[src/rtl/uart_rx_core.sv]
// 8N1 serial receive engine: fractional 16x oversample tick, 2-flop RX synchroniser,
// deframer FSM and a one-entry holding register with a valid/ready write port.
module uart_rx_core #(
  parameter int unsigned DATA_BITS      = 8,
  parameter int unsigned DIV_INT_WIDTH  = 16,
  parameter int unsigned DIV_FRAC_WIDTH = 4
) (
  input  logic                      PCLK,
  input  logic                      PRESETn,
  input  logic                      enable,
  input  logic [DIV_INT_WIDTH-1:0]  div_int,
  input  logic [DIV_FRAC_WIDTH-1:0] div_frac,
  input  logic                      rx_i,
  output logic [DATA_BITS-1:0]      rx_data,
  output logic                      rx_valid,
  input  logic                      rx_ready,
  output logic                      frame_err,
  output logic                      break_det,
  output logic                      overrun,
  output logic                      busy
);

  localparam int unsigned LimW  = DIV_INT_WIDTH + 1;
  localparam int unsigned BidxW = (DATA_BITS > 1) ? $clog2(DATA_BITS) : 1;

  typedef enum logic [2:0] {StIdle, StStart, StData, StStop, StWaitHigh} state_e;

  // Oversample tick generator
  logic [DIV_INT_WIDTH-1:0]  tcnt_q, tcnt_d;
  logic [DIV_FRAC_WIDTH-1:0] acc_q, acc_d;
  logic                      carry_q, carry_d;
  logic [LimW-1:0]           tick_limit;
  logic                      div_ok;
  logic                      tick;

  assign div_ok     = (div_int >= DIV_INT_WIDTH'(2));
  assign tick_limit = {1'b0, div_int} - LimW'(1) + LimW'(carry_q);
  // >= rather than == so a divider shrunk mid-count cannot run the counter around
  assign tick       = enable && div_ok && ({1'b0, tcnt_q} >= tick_limit);

  always_comb begin
    tcnt_d  = tcnt_q;
    acc_d   = acc_q;
    carry_d = carry_q;
    if (!enable || !div_ok) begin
      tcnt_d  = '0;
      acc_d   = '0;
      carry_d = 1'b0;
    end else if (tick) begin
      tcnt_d             = '0;
      {carry_d, acc_d}   = {1'b0, acc_q} + {1'b0, div_frac};
    end else begin
      tcnt_d = tcnt_q + DIV_INT_WIDTH'(1);
    end
  end

  always_ff @(posedge PCLK or negedge PRESETn) begin
    if (!PRESETn) begin
      tcnt_q  <= '0;
      acc_q   <= '0;
      carry_q <= 1'b0;
    end else begin
      tcnt_q  <= tcnt_d;
      acc_q   <= acc_d;
      carry_q <= carry_d;
    end
  end

  logic [1:0] sync_q;
  logic       rx_s;

  assign rx_s = sync_q[1];

  always_ff @(posedge PCLK or negedge PRESETn) begin
    if (!PRESETn) begin
      sync_q <= 2'b11;
    end else begin
      sync_q <= {sync_q[0], rx_i};
    end
  end

  // Deframer FSM, holding register and registered status pulses
  state_e               state_q;
  logic [3:0]           cnt_q;
  logic [BidxW-1:0]     bidx_q;
  logic [DATA_BITS-1:0] shift_q;
  logic [DATA_BITS-1:0] rx_data_q;
  logic                 rx_valid_q;
  logic                 deliver_q;
  logic                 frame_err_q;
  logic                 break_q;
  logic                 overrun_q;

  always_ff @(posedge PCLK or negedge PRESETn) begin
    if (!PRESETn) begin
      state_q     <= StIdle;
      cnt_q       <= '0;
      bidx_q      <= '0;
      shift_q     <= '0;
      rx_data_q   <= '0;
      rx_valid_q  <= 1'b0;
      deliver_q   <= 1'b0;
      frame_err_q <= 1'b0;
      break_q     <= 1'b0;
      overrun_q   <= 1'b0;
    end else begin
      deliver_q   <= 1'b0;
      frame_err_q <= 1'b0;
      break_q     <= 1'b0;
      overrun_q   <= 1'b0;

      if (!enable) begin
        state_q <= StIdle;
      end else if (tick) begin
        case (state_q)
          StIdle: begin
            if (!rx_s) begin
              state_q <= StStart;
              cnt_q   <= '0;
            end
          end
          StStart: begin
            if (cnt_q == 4'd7) begin
              if (!rx_s) begin
                state_q <= StData;
                cnt_q   <= '0;
                bidx_q  <= '0;
              end else begin
                state_q <= StIdle;
              end
            end else begin
              cnt_q <= cnt_q + 4'd1;
            end
          end
          StData: begin
            cnt_q <= cnt_q + 4'd1;
            if (cnt_q == 4'd15) begin
              shift_q <= {rx_s, shift_q[DATA_BITS-1:1]};
              bidx_q  <= bidx_q + BidxW'(1);
              if (bidx_q == BidxW'(DATA_BITS - 1)) begin
                state_q <= StStop;
              end
            end
          end
          StStop: begin
            cnt_q <= cnt_q + 4'd1;
            if (cnt_q == 4'd15) begin
              if (rx_s) begin
                deliver_q <= 1'b1;
                state_q   <= StIdle;
              end else begin
                frame_err_q <= 1'b1;
                break_q     <= (shift_q == '0);
                state_q     <= StWaitHigh;
              end
            end
          end
          StWaitHigh: begin
            if (rx_s) begin
              state_q <= StIdle;
            end
          end
          default: state_q <= StIdle;
        endcase
      end

      // A full holding register only accepts a new byte if it drains on the same edge
      if (deliver_q) begin
        if (!rx_valid_q || rx_ready) begin
          rx_data_q  <= shift_q;
          rx_valid_q <= 1'b1;
        end else begin
          overrun_q <= 1'b1;
        end
      end else if (rx_valid_q && rx_ready) begin
        rx_valid_q <= 1'b0;
      end
    end
  end

  assign rx_data   = rx_data_q;
  assign rx_valid  = rx_valid_q;
  assign frame_err = frame_err_q;
  assign break_det = break_q;
  assign overrun   = overrun_q;
  assign busy      = (state_q != StIdle);

endmodule
[config.mk]
export PLATFORM = asap7
export DESIGN_NAME = uart_rx_core
export DESIGN_NICKNAME = d
export VERILOG_FILES = /design/src/rtl/uart_rx_core.sv
export SDC_FILE = /design/constraint.sdc
export NUM_CORES = 1
export LEC_CHECK = 0
export BUFFER_PORTS_ARGS = -buffer_cell BUFx2_ASAP7_75t_R
export CAP_MARGIN = 30
export CORE_MARGIN = 2
export CORE_UTILIZATION = 55
export CORNER = WC
export DETAILED_ROUTE_END_ITERATION = 7
export MAX_ROUTING_LAYER = M5
export PLACE_DENSITY = 0.79
export SYNTH_ARGS = -nofsm -noshare
export SYNTH_HDL_FRONTEND = slang
export SYNTH_SLANG_ARGS = --single-unit
[constraint.sdc]
# times in ps, capacitances in fF
create_clock -name PCLK -period 725 [get_ports PCLK]
set_clock_uncertainty 5 [all_clocks]
set_input_delay 145 -clock PCLK [delete_from_list [all_inputs] [get_ports PCLK]]
set_output_delay 145 -clock PCLK [all_outputs]
set_load 1 [all_outputs]
[asap7_excerpts/config.mk]
# From asap7/config.mk (excerpt)
# A value set with ?= is a default, which the design's own settings replace.
export DONT_USE_CELLS          = *x1p*_ASAP7* *xp*_ASAP7*
export DONT_USE_CELLS          += SDF* ICG*
export IO_PLACER_H             ?= M4
export IO_PLACER_V             ?= M5
export PLACE_DENSITY ?= 0.60
export MIN_ROUTING_LAYER       ?= M2
export MIN_CLK_ROUTING_LAYER   ?= M4
export MAX_ROUTING_LAYER       ?= M7
[asap7_excerpts/tech.lef]
# From asap7/lef/asap7_tech_1x_201209.lef (excerpt)
LAYER M2
  TYPE ROUTING ;
  DIRECTION HORIZONTAL ;
  WIDTH 0.018 ;
  PITCH 0.045 0.036 ;
END M2
LAYER M3
  TYPE ROUTING ;
  DIRECTION VERTICAL ;
  PITCH 0.036 ;
  WIDTH 0.018 ;
END M3
LAYER M4
  TYPE ROUTING ;
  DIRECTION HORIZONTAL ;
  PITCH 0.048 ;
  WIDTH 0.024 ;
END M4
LAYER M5
  TYPE ROUTING ;
  DIRECTION VERTICAL ;
  PITCH 0.048 ;
  WIDTH 0.024 ;
END M5
LAYER M6
  TYPE ROUTING ;
  DIRECTION HORIZONTAL ;
  PITCH 0.064 ;
  WIDTH 0.032 ;
END M6
LAYER M7
  TYPE ROUTING ;
  DIRECTION VERTICAL ;
  PITCH 0.064 ;
  WIDTH 0.032 ;
  TYPE ROUTING ;
  DIRECTION VERTICAL ;
END M7
# From asap7/lef/asap7sc7p5t_28_R_1x_220121a.lef (excerpt)
SITE asap7sc7p5t
  CLASS CORE ;
  SIZE 0.054 BY 0.270 ;
END asap7sc7p5t
[asap7_excerpts/setRC.tcl]
# From asap7/setRC.tcl (excerpt)
# Resistance in kohm and capacitance in fF, per um of wire. Final timing uses extracted values instead.
set_layer_rc -layer M2 -resistance 4.62311E-02 -capacitance 1.84542E-01
set_layer_rc -layer M3 -resistance 3.63251E-02 -capacitance 1.53955E-01
set_layer_rc -layer M4 -resistance 2.03083E-02 -capacitance 1.89434E-01
set_layer_rc -layer M5 -resistance 1.93005E-02 -capacitance 1.71593E-01
set_layer_rc -layer M6 -resistance 1.18619E-02 -capacitance 1.76146E-01
set_layer_rc -layer M7 -resistance 1.25311E-02 -capacitance 1.47030E-01
set_wire_rc -signal -resistance 3.23151E-02 -capacitance 1.73323E-01
set_wire_rc -clock -resistance 5.13971E-02 -capacitance 1.44549E-01
[asap7_excerpts/cells.lib]
/* Parts of the Liberty data used for synthesis and timing (excerpt, values as in the source).
   Cells: for some kinds of gate, the type with the most total area after synthesis of run 1. It
   also covers part of the worst setup path after synthesis of run 1. Delay tables are given for
   some arcs of that path, cut to the rows and columns near its slews and loads. Where several
   tables fit an arc's edges, the slowest sets its delay; tables that set no delay on this path are
   left out. Further tables are examples, with their first few index points only. All files have the
   units and conditions of the first. Everything else is left out. */
/* asap7/lib/NLDM/asap7sc7p5t_AO_RVT_SS_nldm_211120.lib.gz */
library (asap7sc7p5t_AO_RVT_SS_nldm_211120) {
  delay_model : table_lookup;
  capacitive_load_unit (1,ff);
  leakage_power_unit : "1pW";
  time_unit : "1ps";
  voltage_unit : "1V";
  input_threshold_pct_fall : 50;
  input_threshold_pct_rise : 50;
  nom_temperature : 100;
  nom_voltage : 0.63;
  output_threshold_pct_fall : 50;
  output_threshold_pct_rise : 50;
  slew_lower_threshold_pct_fall : 10;
  slew_lower_threshold_pct_rise : 10;
  slew_upper_threshold_pct_fall : 90;
  slew_upper_threshold_pct_rise : 90;
  operating_conditions (PVT_0P63V_100C) {
    process : 1;
    temperature : 100;
    voltage : 0.63;
  }
  lu_table_template (delay_template_7x7_x1) {
    variable_1 : input_net_transition;
    variable_2 : total_output_net_capacitance;
  }
  cell (AO22x2_ASAP7_75t_R) {
    area : 0.1458;
    pin (Y) {
      direction : output;
      function : "(A1 * A2) + (B1 * B2)";
      max_capacitance : 92.16;
      timing () {
        related_pin : "B2";
        timing_sense : positive_unate;
        timing_type : combinational;
        when : "(!A1 * A2 * B1)";
        cell_rise (delay_template_7x7_x1) {
          index_1 ("20, 40");
          index_2 ("1.44, 2.88");
          values ( \
            "35.4956, 41.4105", \
            "41.9118, 47.8286" \
          );
        }
      }
    }
    pin (A1) {
      direction : input;
      capacitance : 0.470834;
    }
    pin (A2) {
      direction : input;
      capacitance : 0.516788;
    }
    pin (B1) {
      direction : input;
      capacitance : 0.504317;
    }
    pin (B2) {
      direction : input;
      capacitance : 0.543511;
    }
  }
}
/* asap7/lib/NLDM/asap7sc7p5t_INVBUF_RVT_SS_nldm_220122.lib.gz */
library (asap7sc7p5t_INVBUF_RVT_SS_nldm_211120) {
  lu_table_template (delay_template_7x7_x1) {
    variable_1 : input_net_transition;
    variable_2 : total_output_net_capacitance;
  }
  power_lut_template (power_template_7x7_x1) {
    variable_1 : input_transition_time;
    variable_2 : total_output_net_capacitance;
  }
  cell (BUFx3_ASAP7_75t_R) {
    area : 0.08748;
    pin (Y) {
      direction : output;
      function : "A";
      max_capacitance : 92.16;
      timing () {
        related_pin : "A";
        timing_sense : positive_unate;
        timing_type : combinational;
        cell_rise (delay_template_7x7_x1) {
          index_1 ("20, 40, 80");
          index_2 ("1.44, 2.88, 5.76, 11.52");
          values ( \
            "27.1431, 30.8771, 37.5719, 50.2205", \
            "33.8486, 37.6256, 44.2903, 56.9299", \
            "43.5504, 47.4832, 54.324, 67.0602" \
          );
        }
      }
    }
    pin (A) {
      direction : input;
      capacitance : 0.587707;
    }
  }
  cell (INVx1_ASAP7_75t_R) {
    area : 0.04374;
    leakage_power () {
      value : 707.158;
    }
    pin (Y) {
      direction : output;
      function : "!A";
      max_capacitance : 46.08;
      internal_power () {
        related_pin : "A";
        rise_power (power_template_7x7_x1) {
          index_1 ("5, 10");
          index_2 ("0.72, 1.44");
          values ( \
            "0.0958784, 0.0973585", \
            "0.0931376, 0.0952473" \
          );
        }
      }
    }
    pin (A) {
      direction : input;
      capacitance : 0.578766;
    }
  }
}
/* asap7/lib/NLDM/asap7sc7p5t_OA_RVT_SS_nldm_211120.lib.gz */
library (asap7sc7p5t_OA_RVT_SS_nldm_211120) {
  lu_table_template (delay_template_7x7_x1) {
    variable_1 : input_net_transition;
    variable_2 : total_output_net_capacitance;
  }
  cell (OA31x2_ASAP7_75t_R) {
    area : 0.2187;
    pin (Y) {
      direction : output;
      function : "(A1 * B1) + (A2 * B1) + (A3 * B1)";
      max_capacitance : 92.16;
      timing () {
        related_pin : "A1";
        timing_sense : positive_unate;
        timing_type : combinational;
        cell_fall (delay_template_7x7_x1) {
          index_1 ("10, 20, 40");
          index_2 ("1.44, 2.88, 5.76");
          values ( \
            "38.4523, 43.871, 52.6922", \
            "40.4413, 45.8513, 54.667", \
            "43.9835, 49.3887, 58.1775" \
          );
        }
      }
    }
    pin (A1) {
      direction : input;
      capacitance : 0.82115;
    }
    pin (A2) {
      direction : input;
      capacitance : 0.825409;
    }
    pin (A3) {
      direction : input;
      capacitance : 1.00409;
    }
    pin (B1) {
      direction : input;
      capacitance : 0.466158;
    }
  }
}
/* asap7/lib/NLDM/asap7sc7p5t_SEQ_RVT_SS_nldm_220123.lib */
library (asap7sc7p5t_SEQ_RVT_SS_nldm_220123) {
  power_lut_template (passive_power_template_7x1) {
    variable_1 : input_transition_time;
  }
  cell (DFFASRHQNx1_ASAP7_75t_R) {
    area : 0.37908;
    leakage_power () {
      value : 4004.39;
    }
    pin (QN) {
      direction : output;
      function : "IQN";
      max_capacitance : 46.08;
    }
    pin (CLK) {
      direction : input;
      capacitance : 0.433982;
      internal_power () {
        when : "(!D * !RESETN * !SETN * !QN)";
        rise_power (passive_power_template_7x1) {
          index_1 ("5, 10");
          values ( \
            "0.212268, 0.210696" \
          );
        }
      }
    }
    pin (D) {
      direction : input;
      capacitance : 0.527811;
    }
    pin (RESETN) {
      direction : input;
      capacitance : 0.704025;
    }
    pin (SETN) {
      direction : input;
      capacitance : 1.02641;
    }
    ff (IQN,IQNN) {
      clear : "!SETN";
      clocked_on : "CLK";
      next_state : "!D";
      preset : "!RESETN";
    }
  }
}
/* asap7/lib/NLDM/asap7sc7p5t_SIMPLE_RVT_SS_nldm_211120.lib.gz */
library (asap7sc7p5t_SIMPLE_RVT_SS_nldm_211120) {
  lu_table_template (delay_template_7x7_x1) {
    variable_1 : input_net_transition;
    variable_2 : total_output_net_capacitance;
  }
  cell (AND3x1_ASAP7_75t_R) {
    area : 0.08748;
    leakage_power () {
      value : 1507.8;
    }
    pin (Y) {
      direction : output;
      function : "(A * B * C)";
      max_capacitance : 46.08;
    }
    pin (A) {
      direction : input;
      capacitance : 0.548668;
    }
    pin (B) {
      direction : input;
      capacitance : 0.511133;
    }
    pin (C) {
      direction : input;
      capacitance : 0.510343;
    }
  }
  cell (NAND2x1_ASAP7_75t_R) {
    area : 0.08748;
    pin (Y) {
      direction : output;
      function : "(!A) + (!B)";
      max_capacitance : 46.08;
      timing () {
        related_pin : "A";
        timing_sense : negative_unate;
        timing_type : combinational;
        cell_rise (delay_template_7x7_x1) {
          index_1 ("20, 40, 80");
          index_2 ("0.72, 1.44");
          values ( \
            "20.3222, 25.1208", \
            "27.0473, 32.5429", \
            "36.5192, 44.0199" \
          );
        }
      }
    }
    pin (A) {
      direction : input;
      capacitance : 0.924899;
    }
    pin (B) {
      direction : input;
      capacitance : 0.924444;
    }
  }
  cell (NOR3x1_ASAP7_75t_R) {
    area : 0.16038;
    pin (Y) {
      direction : output;
      function : "(!A * !B * !C)";
      max_capacitance : 46.08;
      timing () {
        related_pin : "B";
        timing_sense : negative_unate;
        timing_type : combinational;
        cell_rise (delay_template_7x7_x1) {
          index_1 ("10, 20, 40");
          index_2 ("0.72, 1.44");
          values ( \
            "18.1799, 22.8819", \
            "20.7815, 25.4844", \
            "24.4651, 29.9431" \
          );
        }
      }
    }
    pin (A) {
      direction : input;
      capacitance : 1.23665;
    }
    pin (B) {
      direction : input;
      capacitance : 1.19875;
    }
    pin (C) {
      direction : input;
      capacitance : 1.15363;
    }
  }
  cell (OR3x1_ASAP7_75t_R) {
    area : 0.08748;
    pin (Y) {
      direction : output;
      function : "(A) + (B) + (C)";
      max_capacitance : 46.08;
      timing () {
        related_pin : "C";
        timing_sense : positive_unate;
        timing_type : combinational;
        cell_fall (delay_template_7x7_x1) {
          index_1 ("5, 10, 20, 40, 80, 160");
          index_2 ("0.72, 1.44, 2.88, 5.76");
          values ( \
            "43.1336, 48.6578, 57.6897, 73.1781", \
            "44.2832, 49.8127, 58.8612, 74.3498", \
            "46.2898, 51.8108, 60.8392, 76.32", \
            "49.9615, 55.4759, 64.4735, 79.9924", \
            "55.8616, 61.5917, 70.8082, 86.4769", \
            "63.9555, 70.0792, 79.7669, 95.8531" \
          );
        }
      }
    }
    pin (A) {
      direction : input;
      capacitance : 0.549179;
    }
    pin (B) {
      direction : input;
      capacitance : 0.510903;
    }
    pin (C) {
      direction : input;
      capacitance : 0.511424;
    }
  }
}
# == Use of the excerpt's cells after synthesis of run 1 ==
# synth_cells_by_type
lib_cell,n,total_area_um2
DFFASRHQNx1,54,20.470
INVx1,65,2.843
AND3x1,30,2.624
OR3x1,30,2.624
NAND2x1,23,2.012
OA31x2,4,0.875
NOR3x1,4,0.642
AO22x2,2,0.292
BUFx3,2,0.175
other types (31),221,25.048
total,435,57.606

# == Cell delays on the worst setup path before layout of run 1 ==
# Ideal clock, no wire load.
# synth_path_start
kind,in2reg
input_arrival_ps,145.0
# synth_arcs
lib_cell,arc,edges,in_slew_ps,fanout,load_fF,arc_delay_ps,out_arrival_ps
BUFx6f,A -> Y,fall -> fall,0.0,8,4.61,23.6,168.6
OR3x1,C -> Y,fall -> fall,15.1,5,3.07,60.9,229.5
OR3x1,C -> Y,fall -> fall,41.7,3,2.37,61.6,291.1
BUFx6f,A -> Y,fall -> fall,35.1,10,7.12,38.7,329.8
OR4x1,C -> Y,fall -> fall,19.7,3,2.43,71.9,401.7
NAND2x1,A -> Y,fall -> rise,39.9,2,1.36,31.9,433.6
OAI22x1,B1 -> Y,rise -> fall,35.5,3,1.65,25.3,458.9
OR5x1,E -> Y,fall -> fall,41.4,1,0.82,78.0,536.9
OA31x2,A1 -> Y,fall -> fall,27.2,3,2.11,44.3,581.1
BUFx6f,A -> Y,fall -> fall,24.0,10,7.42,35.2,616.3
NOR3x1,B -> Y,fall -> rise,19.9,2,1.12,23.3,639.7
BUFx3,A -> Y,rise -> rise,33.2,10,5.43,41.3,680.9
AO22x2,B2 -> Y,rise -> rise,32.1,1,0.53,35.6,716.6
# synth_path_end
arrival_time_ps,716.6
required_ps,685.8
setup_slack_ps,-30.8

==> impl_metrics.csv, run 1 <==
group,metric,value,unit
run_status,run_status,"complete, no violations",
clocking,clk_pin_slew,80,ps
clocking,cts_resized,0,
sta,fin_crit,678,ps
clocking,clkLatencyLatePin,94,ps
drt,wl_per_cell,1.72,µm
floorplanning,start_util,56.8,%
synth,netlist_area,57.6,µm²
power,sw_frac_of_total,37.7,%
power,pwr-share-seq,43.4,%
drt,first_pass_iters,4,
place,place.gp.congestion,0.627,
floorplanning,die_h,14.2,µm
drt,viasPerCell,6.92,
layout,multi_input_comb_area,32.1,µm²
clocking,cts_root_buf,"BUFx2",
power,power,98.2,µW
layout,final_nets,593,
clocking,cts_buffer_depth,2,
power,p_clk_share,32.0,%
sta,hold_ws,29.2,ps
critical_path,reg2reg_from,"carry_q$_DFFE_PN0P_",
power,powerDensity,1440,nW/µm²
layout,syn_to_final_growth,17.9,%
sta,finalSetupViolations,0,
critical_path,startpoint,"carry_q$_DFFE_PN0P_",
hold_path,hp-start,"rx_i",
sta,relSlewSlack,30.1,%
synth,synthArstFlopShare,100,%
grt,grt_pass1_vias,4118,
grt,grt_use_total,8.77,%
grt,grt_pass1_wl,1820,µm
sta,maxClockFrequency,1.48,GHz
drt,ant_nets,0,
floorplanning,num_io_pins,38,
hold_path,hp-class,"in2reg",
run,max-cap-violations,0,
sta,slew_viol_final,0,
clocking,cts_tree,"built",
layout,layout-drive-gt1-share,32.9,%
power,internal-power,60.4,µW
drt,drt_iter0_markers,89,
layout,regArea,20.5,µm²
clocking,cts-htree-levels,2,
synth,synth.distinct_cells,40,
place,portBuffers,37,
synth,synthCells,435,
clocking,hold_buffers,0,
clocking,clock-sinks,54,
layout,final_area,67.9,µm²
power,peakVddDrop,1.03,mV
drt,drc_errors,0,
critical_path,cp_data_arrival_time,770,ps
sta,setup_slack,47.3,ps
layout,fill_cells,540,
power,p_switching,37.1,µW
floorplanning,dieArea,203,µm²
grt,overflow,0,
place,dp_slack,-50.1,ps
drt,num_vias,4427,
critical_path,crit_path_end_kind,"register",
floorplanning,core_region_area,101,µm²
floorplanning,row_count,37,
grt,grt_max_degree,35,
critical_path,critPathRequiredTime,817,ps
synth,yosysSeqAreaShare,35.5,%
sta,hold_viol,0,
synth,synth_seq_cells,54,
sta,worstMarginPinSlew,224,ps
critical_path,path_max_fanout,11,
sta,finalCritPeriodShare,93.5,%
place,dpl_cell_area,67.1,µm²
clocking,cts_setup_buffers,0,
floorplanning,die_w,14.2,µm
drt,routed_wl,1100,µm
synth,synth_ff_type,"DFFASRHQNx1",
critical_path,path_class,"reg2reg",
synth,synth.avg_cell_area,0.132,µm²
power,p_leak,0.706,µW
critical_path,start_kind,"register",
power,comb_power_share,24.6,%
clocking,cts_buffers,5,
synth,ys_warn_count,1,
place,hpwl,901,µm
layout,diodes,0,
sta,rsz0062_at_grt,"false",
kinds of logic (layout without fill, tap and decap cells):
family,count (synthesis),count (layout),share of synthesized area (%)
compound gates,98,98,21.7
xor+xnor,13,13,3.62
fa+ha+maj,3,3,1.06
buf+inv,87,165,8.61
flops,54,54,35.5
other cells,1,54,0.0759
simple gates,179,179,29.4
stage by stage:
stage	utilization, %	TNS (ps)	std cells
detailed placement	66.1	-1506	632
global placement	66.1	-1138	632
global route	67.0	0	640
CTS	67.0	0	640
floorplan	-	-156	488
finish	67.0	0	640
layout by cell type, fill, tap and decap left out, types with 3 or more instances in the layout:
cell type and count:
AO21x1 16, OR4x1 22, OAI21x1 14, AND2x2 18, OR3x1 30, AND5x1 8
AND4x1 7, OA31x2 4, TIEHIx1 54, AO22x1 6, AOI21x1 4, NOR3x1 4
NOR2x1 13, XOR2x2 3, AO32x1 7, AND3x1 30, INVx1 65, OAI22x1 3
OR2x2 14, NAND2x1 23, OA21x2 25, FAx1 3, BUFx6f 4, BUFx2 85
AO31x2 5, BUFx3 8, AOI211x1 4, XNOR2x2 10, OR5x1 9, DFFASRHQNx1 54
cells in the mapped netlist (all sizes together), types with 5 or more instances:
library cell | number | area share (%)
AO22 | 8 | 1.9
AO32 | 7 | 1.4
AO21 | 16 | 2.4
OA21 | 25 | 4.4
AND3 | 30 | 4.6
BUF | 22 | 3.7
OR4 | 22 | 3.9
AND5 | 8 | 1.6
NOR2 | 13 | 2.0
INV | 65 | 4.9
DFFASRHQN | 54 | 36
AND4 | 7 | 1.2
OAI21 | 14 | 2.8
AO31 | 5 | 2.0
OR2 | 14 | 2.1
OR3 | 30 | 4.6
OR5 | 9 | 1.8
NAND2 | 23 | 3.5
XNOR2 | 10 | 2.8
AND2 | 18 | 2.7
power by group through the flow:
| stage | logic [µW] | registers, µW | clock network (µW) |
|---|---|---|---|
| 6_report | 24.2 | 42.6 | 31.4 |
| 5_1_grt | 25.5 | 42.7 | 33.8 |
| 3_3_place_gp | 23.8 | 43.9 | 0 |
| 4_1_cts | 24.1 | 42.6 | 31.6 |
| 2_1_floorplan | 16.2 | 44.1 | 0 |
| 3_5_place_dp | 24.1 | 44.0 | 0 |
final cells by class:
class / count / share of cell area [%]
Tap cell: 74 / 3.18
Multi-Input combinational cell: 293 / 47.3
Sequential cell: 54 / 30.1
Clock buffer: 5 / 0.536
Inverter: 65 / 4.18
Tie cell: 54 / 3.48
Timing Repair Buffer: 92 / 10.5
Clock inverter: 3 / 0.730
flip-flops by register name, summed over array words and instances (netlist names):
name       count
acc_q          4
bidx_q         3
carry_q        1
shift_q        8
tcnt_q        16
rx_data        8
break_det      1
sync_q         2
overrun        1
deliver_q      1
rx_valid       1
frame_err      1
cnt_q          4
state_q        3
layer usage:
layer / vias up / routed length [µm] / track usage, %
M3: 234 / 602 / 15.1
M7: - / 0 / -
M5: 0 / 33 / 1.78
M4: 31 / 82 / 1.40
M1: 1738 / - / -
M2: 2424 / 385 / 14.2
M6: 0 / 0 / -
worst max-delay path, stage by stage, from the launching register on:
cell	delay (ps)
DFFASRHQNx1	115
INVx1	47
BUFx2	61
OR4x1	34
XNOR2x2	62
XOR2x2	52
AND5x1	68
AOI211x1	27
OA31x2	60
BUFx2	56
OR4x1	63
OA21x2	29
final timing paths:
kind	endpoint	slack, ps	cells after the start
min in group asynchronous	rx_data[4]$_DFFE_PN0P_	74	1
min reg2reg	sync_q[1]$_DFF_PN1_	55	1
max	shift_q[6]$_DFFE_PN0P_	47	11
min	sync_q[0]$_DFF_PN1_	29	1
max in group asynchronous	tcnt_q[12]$_DFF_PN0_	465	2
max reg2reg	shift_q[6]$_DFFE_PN0P_	47	11
Power figures use the tool's default switching activity.
==> run 2: changes to the inputs <==
==> config.mk (replaced) <==
export PLATFORM = asap7
export DESIGN_NAME = uart_rx_core
export DESIGN_NICKNAME = d
export VERILOG_FILES = /design/src/rtl/uart_rx_core.sv
export SDC_FILE = /design/constraint.sdc
export NUM_CORES = 1
export LEC_CHECK = 0
export ABC_AREA = 1
export BUFFER_PORTS_ARGS = -buffer_cell BUFx2_ASAP7_75t_R
export CAP_MARGIN = 30
export CORE_MARGIN = 2
export CORE_UTILIZATION = 65
export CORNER = WC
export DETAILED_ROUTE_END_ITERATION = 7
export PLACE_DENSITY = 0.87
export SYNTH_ARGS = -nofsm -noshare
export SYNTH_HDL_FRONTEND = slang
export SYNTH_SLANG_ARGS = --single-unit
==> constraint.sdc (replaced) <==
# times in ps, capacitances in fF
create_clock -name PCLK -period 840 [get_ports PCLK]
set_clock_uncertainty 5 [all_clocks]
set_input_delay 168 -clock PCLK [delete_from_list [all_inputs] [get_ports PCLK]]
set_output_delay 168 -clock PCLK [all_outputs]
set_load 1 [all_outputs]
==> run 2 against run 1 <==
Die area down 1.4%. Largest cell class unchanged. Critical endpoint is now shift_q[4]$_DFFE_PN0P_. Design area up 9.0%. Global-route usage down 1.7 points. Worst setup slack better by 57 ps. Sequential share of layout area down 2.5 points. Flip-flop and latch count unchanged. Combinational power down 8.7%. Worst hold slack better by 31 ps. Via count up 3.0%. Final cell count up 9.7%.
==> impl_metrics.csv, run 2 <==
group,metric,value,unit
clocking,clkLatencyLatePin,90,ps
drt,drc_errors,0,
power,p_clk_share,32.3,%
place,portBuffers,37,
clocking,cts_root_buf,"BUFx2",
sta,rsz0062_at_grt,"false",
place,hpwl,957,µm
power,internal-power,61.4,µW
drt,first_pass_iters,4,
clocking,hold_buffers,0,
sta,finalSetupViolations,0,
synth,synth_comb_area_leader,"simple AND/OR/NAND/NOR gates",
sta,setup-tns-final,0,ps
sta,worstMarginPinSlew,236,ps
synth,synth.area.top_cells,"DFFASRHQNx1, NOR2x1, OAI21x1, NAND2x1, NAND3x1",
clocking,cts_buffer_depth,2,
grt,overflow,0,
critical_path,critPathRequiredTime,895,ps
sta,fin_crit,736,ps
critical_path,reg2reg_from,"carry_q$_DFFE_PN0P_",
critical_path,r2r_setup_slack,104,ps
layout,final_common_cell,"INVx1",
drt,ant_nets,0,
clocking,cts_resized,0,
synth,synthTopCellsByCount,"INVx1, NOR2x1, NAND2x1, DFFASRHQNx1, OAI21x1",
layout,syn_to_final_growth,10.8,%
power,powerDensity,1300,nW/µm²
layout,fill_cells,518,
hold_path,hp-class,"in2reg",
hold_path,min_to,"sync_q[0]$_DFF_PN1_",
power,comb_power_share,23.1,%
sta,relSlewSlack,26.2,%
critical_path,path_max_fanout,8,
grt,grt_pass1_wl,1930,µm
sta,slew_viol_final,0,
layout,final_nets,657,
place,dp_slack,46.1,ps
layout,layout-drive-gt1-share,16.2,%
hold_path,hp-start,"rx_i",
layout,stdcell_count,702,
critical_path,path_class,"reg2reg",
synth,synth.distinct_cells,32,
drt,viasPerCell,6.50,
critical_path,rr_endpoint,"shift_q[4]$_DFFE_PN0P_",
clocking,cts_tree,"built",
layout,top_register,"tcnt_q",
drt,drt_iter0_markers,96,
floorplanning,start_util,68.4,%
power,peakVddDrop,0.682,mV
clocking,clk_pin_slew,71,ps
synth,synth.most_common_cell,"INVx1",
hold_path,holdPathStages,1,
floorplanning,die_h,14.1,µm
clocking,cts_setup_buffers,0,
clocking,clock-sinks,54,
place,dp.cells,694,
sta,hold_ws,60.5,ps
floorplanning,row_count,36,
clocking,cts-htree-levels,2,
critical_path,worstRegToRegCells,14,
synth,synth.avg_cell_area,0.123,µm²
drt,num_vias,4562,
layout,multi_input_comb_area,40.2,µm²
layout,largest_reg_flops,16,
power,sw_frac_of_total,35.2,%
floorplanning,core_region_area,97.6,µm²
floorplanning,num_io_pins,38,
power,p_switching,33.8,µW
layout,diodes,0,
synth,synthArstFlopShare,100,%
synth,yosysTopAreaCellShare,30.6,%
grt,grt_max_degree,36,
run,max-cap-violations,0,
synth,synth_top_cell_by_area,"DFFASRHQNx1",
drt,wl_per_cell,1.60,µm
synth,synth_compound_area_share,21.4,%
layout,regArea,20.5,µm²
sta,finalCritPeriodShare,87.6,%
synth,yosysSeqAreaShare,30.6,%
synth,ys_warn_count,1,
drt,routed_wl,1130,µm
critical_path,crit_path_end_kind,"register",
synth,synth_ff_type,"DFFASRHQNx1",
floorplanning,dieArea,200,µm²
grt,grt_use_total,7.06,%
critical_path,start_kind,"register",
grt,grt_pass1_vias,4380,
power,pwr-share-seq,44.7,%
synth,synth_adder_area_share,1.11,%
sta,hold_viol,0,
sta,maxClockFrequency,1.36,GHz
synth,synth-simple-area-share,35.0,%
synth,netlist_area,66.8,µm²
synth,synth-xor-area-share,2.64,%
layout,final_cell_mix,"INVx1, NOR2x1, NAND2x1",
critical_path,cp_data_arrival_time,791,ps
clocking,cts_buffers,5,
place,place.gp.congestion,0.573,
synth,synthCells,541,
floorplanning,die_w,14.1,µm
sta,setup_slack,104,ps
power,p_leak,0.724,µW
synth,synth_seq_cells,54,
run_status,run_status,"complete, no violations",
-- run 2: power groups by stage --
stage	clock network, µW	registers, µW	logic [µW]
6_report	31.0	42.8	22.1
5_1_grt	32.9	42.9	23.3
4_1_cts	31.2	42.8	22.0
3_5_place_dp	0	44.2	22.0
2_1_floorplan	0	44.1	16.8
3_3_place_gp	0	44.2	21.6
-- run 2: worst max path at each step --
stage                   startpoint  slack, ps  cells past startpoint                endpoint
6_report       carry_q$_DFFE_PN0P_        104                     14  shift_q[4]$_DFFE_PN0P_
5_1_grt        carry_q$_DFFE_PN0P_         73                     14   bidx_q[2]$_DFFE_PN0P_
4_1_cts        carry_q$_DFFE_PN0P_        108                     14   bidx_q[2]$_DFFE_PN0P_
3_5_place_dp            div_int[3]         46                     16   bidx_q[2]$_DFFE_PN0P_
3_3_place_gp            div_int[3]         58                     16   bidx_q[2]$_DFFE_PN0P_
2_1_floorplan           div_int[6]        129                     15    cnt_q[1]$_DFFE_PN0P_
-- run 2: critical path, cell delays in order (launching register included) --
cell	delay, ps
DFFASRHQNx1	148
INVx2	46
NOR3x2	52
NAND2x2	50
NOR2x1	48
AOI21x1	44
NOR2x1	39
AOI21x1	25
AOI21x1	25
INVx1	21
AOI21x1	23
AOI21x1	61
BUFx3	70
NAND3x1	26
OAI21x1	16
-- run 2: cells by family after synthesis --
kind of cell | Yosys count
AO/OA/AOI/OAI | 128
XOR/XNOR | 11
adder cells (fa/ha/maj) | 4
buffers and inverters | 123
flip-flops | 54
other | 1
AND/OR/NAND/NOR | 220
-- run 2: final cells by class --
class                      instances  share of cell area [%]
multi-input combinational        363                    54.3
clock buffer                       7                    1.00
inverter                         108                    6.48
tie                               54                    3.19
clock inverter                     1                   0.118
tap                               72                    2.84
timing repair buffer              43                    4.41
sequential                        54                    27.6
-- run 2: per-stage QoR --
stage	total power (µW)	utilization, %	area [µm²]
detailed placement	66.2	75.0	73.2
floorplan	60.9	-	69.1
global route	99.2	75.8	74.0
global placement	65.8	75.0	73.2
CTS	96.0	75.8	74.0
finish	95.9	75.8	74.0
-- run 2: routing by layer --
metal | GRT usage [%] | routed length (µm) | up-vias
M1 | - | - | 1825
M2 | 15.4 | 406 | 2503
M3 | 15.7 | 606 | 200
M4 | 1.89 | 88 | 34
M5 | 1.04 | 23 | 0
M6 | 0 | 0 | 0
M7 | 0 | 0 | -
